## src/rtl/gbar_core_client_pkg.sv

```systemverilog
// Shared definitions for the core-side global barrier client.
package gbar_core_client_pkg;

   localparam int unsigned GBAR_NUM_BARRIERS = 8;
   localparam int unsigned GBAR_NUM_WARPS    = 4;
   localparam int unsigned GBAR_NUM_CORES    = 4;

   localparam int unsigned NB_WIDTH = $clog2(GBAR_NUM_BARRIERS);
   localparam int unsigned NW_WIDTH = $clog2(GBAR_NUM_WARPS);
   localparam int unsigned NC_WIDTH = $clog2(GBAR_NUM_CORES);

   typedef struct packed {
      logic [NB_WIDTH-1:0] id;
      logic [NC_WIDTH-1:0] size_m1;
      logic [NC_WIDTH-1:0] core_id;
   } gbar_req_data_t;

   typedef struct packed {
      logic [NB_WIDTH-1:0] id;
   } gbar_rsp_data_t;

   typedef enum logic [1:0] {
      GB_IDLE    = 2'd0,
      GB_COLLECT = 2'd1,
      GB_SEND    = 2'd2,
      GB_WAIT    = 2'd3
   } gbar_state_e;

endpackage

```

## src/rtl/gbar_core_client_req_picker.sv

```systemverilog
// Lowest-index selection over a vector of request flags.
module gbar_req_picker #(
   parameter int unsigned N  = 8,
   parameter int unsigned IW = (N > 1) ? $clog2(N) : 1
) (
   input  logic [N-1:0]  flags,
   output logic          valid,
   output logic [IW-1:0] index
);

   always_comb begin
      valid = |flags;
      index = '0;
      for (int i = N - 1; i >= 0; i--) begin
         if (flags[i]) index = IW'(i);
      end
   end

endmodule

```

## src/rtl/gbar_core_client.sv

```systemverilog
// Collects local warp arrivals per global barrier, issues one request per
// barrier to the cluster unit and releases the warps on the broadcast response.
module gbar_core_client
   import gbar_core_client_pkg::*;
#(
   parameter int unsigned NUM_BARRIERS = GBAR_NUM_BARRIERS,
   parameter int unsigned NUM_WARPS    = GBAR_NUM_WARPS,
   parameter int unsigned NUM_CORES    = GBAR_NUM_CORES,
   parameter int unsigned CORE_ID      = 0,
   localparam int unsigned BAR_W  = (NUM_BARRIERS > 1) ? $clog2(NUM_BARRIERS) : 1,
   localparam int unsigned WARP_W = (NUM_WARPS > 1) ? $clog2(NUM_WARPS) : 1,
   localparam int unsigned CORE_W = (NUM_CORES > 1) ? $clog2(NUM_CORES) : 1
) (
   input  logic                 clk,
   input  logic                 reset,
   input  logic                 arrive_valid,
   output logic                 arrive_ready,
   input  logic [WARP_W-1:0]    arrive_wid,
   input  logic [BAR_W-1:0]     arrive_bar_id,
   input  logic [WARP_W-1:0]    arrive_wcnt_m1,
   input  logic [CORE_W-1:0]    arrive_ccnt_m1,
   output logic                 gbar_req_valid,
   input  logic                 gbar_req_ready,
   output logic [BAR_W-1:0]     gbar_req_id,
   output logic [CORE_W-1:0]    gbar_req_size_m1,
   output logic [CORE_W-1:0]    gbar_req_core_id,
   input  logic                 gbar_rsp_valid,
   input  logic [BAR_W-1:0]     gbar_rsp_id,
   output logic                 release_valid,
   output logic [BAR_W-1:0]     release_bar_id,
   output logic [NUM_WARPS-1:0] release_wmask
);

   localparam int unsigned PC_W = $clog2(NUM_WARPS + 1);

   gbar_state_e              state_q [NUM_BARRIERS];
   gbar_state_e              state_d [NUM_BARRIERS];
   logic [NUM_WARPS-1:0]     mask_q  [NUM_BARRIERS];
   logic [NUM_WARPS-1:0]     mask_d  [NUM_BARRIERS];
   logic [CORE_W-1:0]        ccnt_q  [NUM_BARRIERS];
   logic [CORE_W-1:0]        ccnt_d  [NUM_BARRIERS];

   logic                     req_valid_d;
   logic [BAR_W-1:0]         req_id_d;
   logic [CORE_W-1:0]        req_size_d;
   logic                     rel_valid_d;
   logic [BAR_W-1:0]         rel_id_d;
   logic [NUM_WARPS-1:0]     rel_mask_d;

   logic                     arr_fire;
   logic                     arr_done;
   logic [NUM_WARPS-1:0]     arr_mask;
   logic                     req_fire;
   logic                     rsp_hit;
   logic [NUM_BARRIERS-1:0]  send_flags;
   logic                     pick_valid;
   logic [BAR_W-1:0]         pick_idx;

   function automatic logic [PC_W-1:0] popcount(input logic [NUM_WARPS-1:0] m);
      popcount = '0;
      for (int i = 0; i < NUM_WARPS; i++) popcount = popcount + PC_W'(m[i]);
   endfunction

   assign arrive_ready = (state_q[arrive_bar_id] == GB_IDLE) ||
                         (state_q[arrive_bar_id] == GB_COLLECT);
   assign gbar_req_core_id = CORE_W'(CORE_ID);

   gbar_req_picker #(.N(NUM_BARRIERS), .IW(BAR_W)) u_picker (
      .flags (send_flags),
      .valid (pick_valid),
      .index (pick_idx)
   );

   // Per-barrier next state, request register reload and release pulse.
   always_comb begin
      state_d     = state_q;
      mask_d      = mask_q;
      ccnt_d      = ccnt_q;
      req_valid_d = gbar_req_valid && !gbar_req_ready;
      req_id_d    = gbar_req_id;
      req_size_d  = gbar_req_size_m1;
      rel_valid_d = 1'b0;
      rel_id_d    = release_bar_id;
      rel_mask_d  = '0;

      arr_fire = arrive_valid && arrive_ready;
      arr_mask = mask_q[arrive_bar_id] | (NUM_WARPS'(1) << arrive_wid);
      arr_done = popcount(arr_mask) == (PC_W'(arrive_wcnt_m1) + PC_W'(1));
      req_fire = gbar_req_valid && gbar_req_ready;
      rsp_hit  = gbar_rsp_valid && (state_q[gbar_rsp_id] == GB_WAIT);

      if (arr_fire) begin
         mask_d[arrive_bar_id]  = arr_mask;
         ccnt_d[arrive_bar_id]  = arrive_ccnt_m1;
         state_d[arrive_bar_id] = arr_done ? GB_SEND : GB_COLLECT;
      end
      if (req_fire) state_d[gbar_req_id] = GB_WAIT;
      if (rsp_hit) begin
         state_d[gbar_rsp_id] = GB_IDLE;
         mask_d[gbar_rsp_id]  = '0;
         rel_valid_d          = 1'b1;
         rel_id_d             = gbar_rsp_id;
         rel_mask_d           = mask_q[gbar_rsp_id];
      end

      // A barrier completing this cycle is eligible immediately; the held one never is.
      for (int b = 0; b < NUM_BARRIERS; b++) begin
         send_flags[b] = ((state_q[b] == GB_SEND) ||
                          (arr_fire && arr_done && (arrive_bar_id == BAR_W'(b)))) &&
                         !(gbar_req_valid && (gbar_req_id == BAR_W'(b)));
      end

      if ((!gbar_req_valid || gbar_req_ready) && pick_valid) begin
         req_valid_d = 1'b1;
         req_id_d    = pick_idx;
         req_size_d  = ccnt_d[pick_idx];
      end
   end

   always_ff @(posedge clk) begin
      if (reset) begin
         for (int b = 0; b < NUM_BARRIERS; b++) begin
            state_q[b] <= GB_IDLE;
            mask_q[b]  <= '0;
            ccnt_q[b]  <= '0;
         end
         gbar_req_valid   <= 1'b0;
         gbar_req_id      <= '0;
         gbar_req_size_m1 <= '0;
         release_valid    <= 1'b0;
         release_bar_id   <= '0;
         release_wmask    <= '0;
      end else begin
         state_q          <= state_d;
         mask_q           <= mask_d;
         ccnt_q           <= ccnt_d;
         gbar_req_valid   <= req_valid_d;
         gbar_req_id      <= req_id_d;
         gbar_req_size_m1 <= req_size_d;
         release_valid    <= rel_valid_d;
         release_bar_id   <= rel_id_d;
         release_wmask    <= rel_mask_d;
      end
   end

endmodule
```

## config.mk

```make
export PLATFORM = ihp-sg13g2
export DESIGN_NAME = gbar_core_client
export DESIGN_NICKNAME = d
export VERILOG_FILES = /design/src/rtl/gbar_core_client_pkg.sv /design/src/rtl/gbar_core_client_req_picker.sv /design/src/rtl/gbar_core_client.sv
export SDC_FILE = /design/constraint.sdc
export NUM_CORES = 1
export LEC_CHECK = 0
export BUFFER_PORTS_ARGS = -buffer_cell sg13g2_buf_2
export CORE_UTILIZATION = 30
export CTS_CLUSTER_SIZE = 6
export DETAILED_ROUTE_END_ITERATION = 7
export HOLD_SLACK_MARGIN = 0.1
export SLEW_MARGIN = 15
export SYNTH_ARGS = -nofsm -noshare
export SYNTH_HDL_FRONTEND = slang
export SYNTH_SLANG_ARGS = --single-unit
```

## constraint.sdc

```tcl
create_clock -name clk -period 3.4 [get_ports clk]
set_input_delay 0.34 -clock clk [delete_from_list [all_inputs] [get_ports clk]]
set_output_delay 0.34 -clock clk [all_outputs]
set_load 0.005 [all_outputs]
```

==> results.py, run 1 <==
metrics = {
    "sta": {
        "post-route-min-period_ps": 2840,
        "maxSlewHeadroom": 0.740,
        "fin_hold_ws_ps": 303,
        "maxSlewViolCount": 0,
        "finalSetupTns_ps": 0,
        "tightest_slew_ps": 653,
        "timing.clock.skew_ps": 6.52,
        "fmax_ghz": 0.352,
        "rsz0062_at_grt": "false",
        "hold_viol": 0,
        "finalSetupViolations": 0,
        "fin_crit_sh": 0.835,
        "drv_fanout": 1,
    },
    "routing": {
        "post_drt_via_cell_ratio": 6.48,
        "drt_iter0_markers": 277,
        "drt-total-wl_um": 22000,
        "drc": 0,
        "dr.pass1.iters": 4,
        "wire_per_inst_um": 27.7,
        "ant_nets": 0,
        "via_count": 5136,
    },
    "die": {
        "ioPinCount": 34,
        "die_w_um": 218,
        "die-height_um": 218,
        "tap_cells": 0,
        "die_area_um2": 47600,
        "core_area_um2": 33200,
        "initial_utilization": 0.303,
        "row_count": 48,
    },
    "synthesis": {
        "synth_cells": 686,
        "synthSimpleGateAreaFrac": 0.251,
        "yosys_warnings": 1,
        "synth_mux_area_frac": 0.0930,
        "synth_comb_area_leader": "simple AND/OR/NAND/NOR gates",
        "syn-cell-area_um2": 10100,
        "ys_seq_elements": 78,
        "synth_cell_types": 40,
        "synth_compound_area_frac": 0.192,
        "syn_area_per_cell_um2": 14.7,
        "ys_seq_area_frac": 0.379,
        "synth_xor_area_frac": 0.00577,
    },
    "hold_path": {
        "hold_class": "reg -> reg",
        "holdPathStages": 2,
    },
    "worst_setup_path": {
        "cpMostUsedCell": "a221oi_1",
        "critPathLaunchType": "input port",
        "cp_slowest_cell": "a221oi_1",
        "slowest_delay_ps": 350,
        "ff2ff_setup_slack_ps": 720,
        "crit_type": "in -> reg",
        "worstPathArrival_ps": 3010,
        "reg2reg_depth": 13,
        "worstPathCellList": "buf_2, buf_2, mux2_1, a221oi_1, and2_1, buf_1, nand3b_1, nand3_1, nand3_1, a221oi_1, buf_1, or4_1, and4_1, a221oi_1, or3_1, a21oi_2",
        "cp-end-kind": "flip-flop",
        "crit_fanout": 8,
        "required_ps": 3570,
    },
    "cts": {
        "numClockSinks": 78,
        "clock_latency_ps": 300,
        "htreeDepth": 4,
        "cts_root_buf": "buf_8",
        "ctsResizeCount": 0,
        "ctsHoldBuffers": 0,
        "clk_pin_slew_ps": 30,
        "postCtsSetupRepairBufs": 0,
        "tritoncts": "done",
        "clockBufferDepth": 2,
        "cts_made_buffers": 17,
    },
    "grt": {
        "grt_max_degree": 17,
        "grt-ovfl-total": 0,
        "antenna_found_initial": 0,
        "grt_pass1_wl_um": 33800,
        "grt_pass1_vias": 5007,
        "grtUsageTotal": 0.0622,
    },
    "placed_design": {
        "gp_congestion": 0.454,
        "port_buffers": 31,
        "place_hpwl_um": 17600,
    },
    "pwr": {
        "internal_power_w": 0.00210,
        "irDropWorstVdd_mv": 5.39,
        "clockPowerShare": 0.393,
        "power_switching_w": 0.000495,
        "p_comb_frac": 0.107,
        "switching_share": 0.191,
        "powerDensity_nw_per_um2": 230,
        "seq_power_share": 0.501,
        "leakage_nw": 1420,
    },
    "finish": {
        "layout_common_cells": "89 x nor2_1, 79 x a21oi_1, 78 x dfrbpq_1, 78 x tiehi, 51 x nor2b_1",
        "nets": 809,
        "final_common_cell": "nor2_1",
        "layout-drive-gt1-share": 0.0770,
        "area_growth_pct": 12.2,
        "antennaDiodeCount": 0,
    },
    "status": {
        "status": "complete, but fails checks",
        "failed_checks": "max-fanout violations",
    },
    "job": {
        "cap_violations": 0,
    },
}
## worst paths after layout
kind,startpoint,to
worst min-delay path,ccnt_q[15],ccnt_q[15]
worst max-delay path,arrive_bar_id[0],gbar_req_size_m1[0]
worst max register to register,mask_q[21],gbar_req_size_m1[0]
worst min register to register,ccnt_q[15],ccnt_q[15]
## final cells by class
class,count,area [um^2]
clock buffers,17,749
clock inverters,2,10.9
fillers,2173,21900
inverters,16,87.1
multi-input cells,525,5450
flip-flops and latches,78,3820
tie cells,80,581
repair buffers,74,595
## per-layer routing
metal / GRT usage / routed length, um / up-vias
Metal2: 0.164 / 11700 / 2376
Metal5: 0 / 21 / -
Metal1: - / - / 2584
Metal3: 0.0917 / 9290 / 173
Metal4: 0.00120 / 990 / 3
## power groups by stage
stage / Combinational [W] / Sequential [W] / Clock [W]
after floorplan: 0.000223 / 0.00130 / 0
after global placement: 0.000269 / 0.00131 / 0
after detailed placement: 0.000270 / 0.00131 / 0
after CTS: 0.000272 / 0.00130 / 0.00103
after global routing: 0.000301 / 0.00130 / 0.00107
final: 0.000276 / 0.00130 / 0.00102
## per-stage QoR
stage | util | std cells | worst slack [ps] | power (W) | cell area, um^2
4_1_cts | 0.340 | 792 | 611 | 0.00260 | 11300
6_report | 0.340 | 792 | 561 | 0.00259 | 11300
5_1_grt | 0.340 | 792 | 332 | 0.00267 | 11300
3_3_place_gp | 0.318 | 773 | 406 | 0.00158 | 10500
3_5_place_dp | 0.318 | 773 | 308 | 0.00158 | 10500
2_1_floorplan | - | 764 | 979 | 0.00152 | 10600
## state kept, by name (all words and copies together), names as in the netlist
register          cells
release_wmask         4
gbar_req_size_m1      2
gbar_req_id           3
mask_q               32
release_bar_id        3
state_q              16
release_valid         1
gbar_req_valid        1
ccnt_q               16
## Yosys cell counts, drive strengths merged
master / count / area, um^2
a221oi: 21 / 305
and2: 29 / 265
tiehi: 1 / 7.26
nand3: 15 / 136
nor2b: 51 / 463
and4: 3 / 43.5
nand4: 3 / 32.7
tielo: 1 / 7.26
a22oi: 18 / 195
nor3: 7 / 63.5
nor2: 90 / 657
and3: 4 / 50.8
mux4: 12 / 457
nand3b: 6 / 76.2
a21oi: 82 / 760
nand2: 50 / 370
mux2: 26 / 479
buf: 64 / 679
or4: 2 / 29.0
nand2b: 19 / 172
xnor2: 2 / 29.0
or2: 10 / 90.7
xor2: 2 / 29.0
a21o: 19 / 243
nor4: 5 / 54.4
dlygate4sd1: 1 / 14.5
o21ai: 47 / 426
or3: 2 / 25.4
dfrbpq: 78 / 3820
inv: 16 / 87.1
## cells by family after synthesis
group,Yosys count
and+or+nand+nor,296
AOI/OAI and AO/OA,187
buffers and inverters,81
DFF,78
muxes,38
xor gates and xnor gates,4
other,2
## worst max-delay path, delay by kind of cell
family                 cells  cell delay [ps]
AND/OR/NAND/NOR            7              950
buffers and inverters      4              730
AO/OA/AOI/OAI              4              770
multiplexers               1              200
Note: power is estimated with default switching activity, not from simulation.
==> inputs of run 2 (changes only) <==
--- a/config.mk
+++ b/config.mk
@@ -5,6 +5,7 @@
 export SDC_FILE = /design/constraint.sdc
 export NUM_CORES = 1
 export LEC_CHECK = 0
+export ABC_AREA = 1
 export BUFFER_PORTS_ARGS = -buffer_cell sg13g2_buf_2
 export CORE_UTILIZATION = 30
 export CTS_CLUSTER_SIZE = 6
==> constraint.sdc (replaced) <==
create_clock -name clk -period 2.6 [get_ports clk]
set_input_delay 0.26 -clock clk [delete_from_list [all_inputs] [get_ports clk]]
set_output_delay 0.26 -clock clk [all_outputs]
set_load 0.005 [all_outputs]
==> results.py, run 2 <==
metrics = {
    "synthesis": {
        "syn-cell-area_um2": 8840,
        "synth_cells": 654,
        "ys_seq_elements": 78,
        "yosys_warnings": 1,
        "synth_top_area_frac": 0.432,
        "synth_commonest_cells": "104 x nor2_1, 100 x nand2_1, 78 x dfrbpq_1",
        "synth_cell_types": 33,
        "ys_seq_area_frac": 0.432,
        "syn_area_per_cell_um2": 13.5,
        "synth.most_common_cell": "nor2_1",
        "synth_area_leader_cell": "dfrbpq_1",
        "synthTopCellsByArea": "dfrbpq_1 43%, nor2_1 8.5%, nand2_1 8.2%, a21oi_1 7.4%, inv_1 3.8%",
        "synth-main-ff-cell": "dfrbpq_1",
    },
    "sta": {
        "drv_fanout": 1,
        "timing.clock.skew_ps": 9.15,
        "fin_crit_sh": 0.917,
        "maxSlewViolCount": 0,
        "rsz0062_at_grt": "false",
        "post-route-min-period_ps": 2380,
        "finalSetupViolations": 0,
        "maxSlewHeadroom": 0.832,
        "finalSetupTns_ps": 0,
        "fmax_ghz": 0.420,
        "tightest_slew_ps": 421,
        "hold_viol": 0,
    },
    "worst_setup_path": {
        "worst_r2r_startpoint": "mask_q[19]",
        "required_ps": 2780,
        "critPathLaunchType": "input port",
        "worstPathArrival_ps": 2560,
        "cp-end-kind": "flip-flop",
        "crit_type": "in -> reg",
        "crit_start": "arrive_bar_id[1]",
        "crit_fanout": 8,
    },
    "routing": {
        "drc": 0,
        "drt_iter0_markers": 297,
        "post_drt_via_cell_ratio": 5.68,
        "ant_nets": 0,
        "dr.pass1.iters": 4,
        "wl_metal2_um": 8960,
        "via_count": 4553,
        "wire_per_inst_um": 23.9,
        "wl_metal3_um": 8820,
        "dr_wl_metal4_um": 1300,
        "drt-total-wl_um": 19100,
    },
    "placed_design": {
        "gp_congestion": 0.502,
        "dpl_cell_area_um2": 9660,
        "place_hpwl_um": 15600,
        "port_buffers": 31,
    },
    "hold_path": {
        "hold_class": "in -> reg",
        "holdCritStartpoint": "reset",
    },
    "pwr": {
        "irDropWorstVdd_mv": 7.57,
        "leakage_nw": 1210,
        "powerDensity_nw_per_um2": 327,
    },
    "die": {
        "initial_utilization": 0.303,
        "tap_cells": 0,
        "core_area_um2": 29100,
        "ioPinCount": 34,
        "row_count": 45,
        "die-height_um": 207,
        "die_w_um": 207,
        "die_area_um2": 42700,
    },
    "grt": {
        "grt_pass1_wl_um": 29800,
        "grtUsageTotal": 0.0630,
        "grt_max_degree": 17,
        "grt_pass1_vias": 4672,
        "antenna_found_initial": 0,
        "grt-ovfl-total": 0,
    },
    "job": {
        "cap_violations": 0,
    },
    "status": {
        "status": "complete, but fails checks",
        "failed_checks": "max-fanout violations",
    },
    "cts": {
        "clk_pin_slew_ps": 30,
        "cts_root_buf": "buf_8",
        "postCtsSetupRepairBufs": 0,
        "numClockSinks": 78,
        "ctsResizeCount": 0,
        "clock_latency_ps": 300,
        "htreeDepth": 4,
        "clockBufferDepth": 2,
        "tritoncts": "done",
        "cts_made_buffers": 17,
        "ctsHoldBuffers": 0,
    },
    "finish": {
        "antennaDiodeCount": 0,
        "final_area_um2": 10400,
        "area_growth_pct": 17.8,
        "largest_reg_flops": 32,
        "final_common_cell": "nor2_1",
        "top_register": "mask_q",
        "layout_common_cells": "104 x nor2_1, 100 x nand2_1, 78 x dfrbpq_1, 78 x tiehi, 72 x a21oi_1",
        "layout-drive-gt1-share": 0.139,
        "reg_top3": "mask_q: 32 flops, ccnt_q: 16 flops, state_q: 16 flops",
        "nets": 818,
    },
}
==> run 2: changes by cell type after synthesis, moves of 22 or more <==
cell / delta
buf_1: -23
nand2_2: +24
nor2b_1: -42
inv_1: +46
and2_1: -23
mux2_1: -22
nand2_1: +52
==> run 2: stage by stage <==
stage	power (W)	hold slack, ps	worst slack [ps]	util	cells
3_5_place_dp	0.00211	320	-75.4	0.331	782
4_1_cts	0.00343	158	232	0.358	801
6_report	0.00341	185	216	0.358	801
5_1_grt	0.00353	170	3.34	0.358	801
3_3_place_gp	0.00210	317	8.89	0.331	782
2_1_floorplan	0.00201	285	381	-	732
==> run 2: final timing paths <==
| path | endpoint | slack (ps) | cells past startpoint |
|---|---|---|---|
| worst max-delay path | gbar_req_size_m1[0] | 220 | 25 |
| worst min-delay path | release_valid | 190 | 2 |
| worst max register to register | gbar_req_size_m1[0] | 280 | 24 |
| worst min register to register | state_q[1] | 330 | 2 |
==> run 2: critical path, stage by stage <==
cell and delay [ps]:
buf_2 120, buf_2 150, nor2_2 80, a22oi_1 100, nand2_1 70, nand2_1 50, nand3_1 260, a21oi_2 140
xnor2_1 120, nor2_1 70, nor2b_2 150, nand3_1 190, a21oi_2 130, nand2_1 60, nand2_1 40, nand2_1 40
nand2_1 40, nand2_1 60, nand2_2 50, nand2_2 110, nand2_1 50, nand3_1 90, nand2_2 60, nor2b_2 30
nor2b_2 40
==> run 2: logic make-up (layout without fill, tap and decap cells) <==
group | Yosys count | after routing | share of synthesized area
AND/OR/NAND/NOR | 331 | 331 | 0.311
AO/OA/AOI/OAI | 141 | 141 | 0.158
buffers and inverters | 101 | 170 | 0.0958
flip-flops | 78 | 78 | 0.432
other | 2 | 80 | 0.00164
XOR/XNOR | 1 | 1 | 0.00164
==> run 2: metal layers <==
layer	global-route usage	vias up	share of wire
Metal4	0.00614	5	0.068
Metal5	0	-	0.0032
Metal1	-	2400	-
Metal3	0.107	133	0.46
Metal2	0.142	2015	0.47
==> run 2: area by class of cell <==
cell class                      count  area [um^2]
Clock inverter                      2         10.9
Fill cell                        1941        18700
Inverter                           68          423
Tie cell                           80          581
Timing Repair Buffer               83          677
Clock buffer                       17          749
Multi-Input combinational cell    473         4160
Sequential cell                    78         3820
==> run 2: power by group <==
| part | total, W | switching, W | internal [W] |
|---|---|---|---|
| sequential | 0.00173 | 0.0000291 | 0.00170 |
| combinational | 0.000365 | 0.000238 | 0.000127 |
| clock | 0.00131 | 0.000390 | 0.000922 |
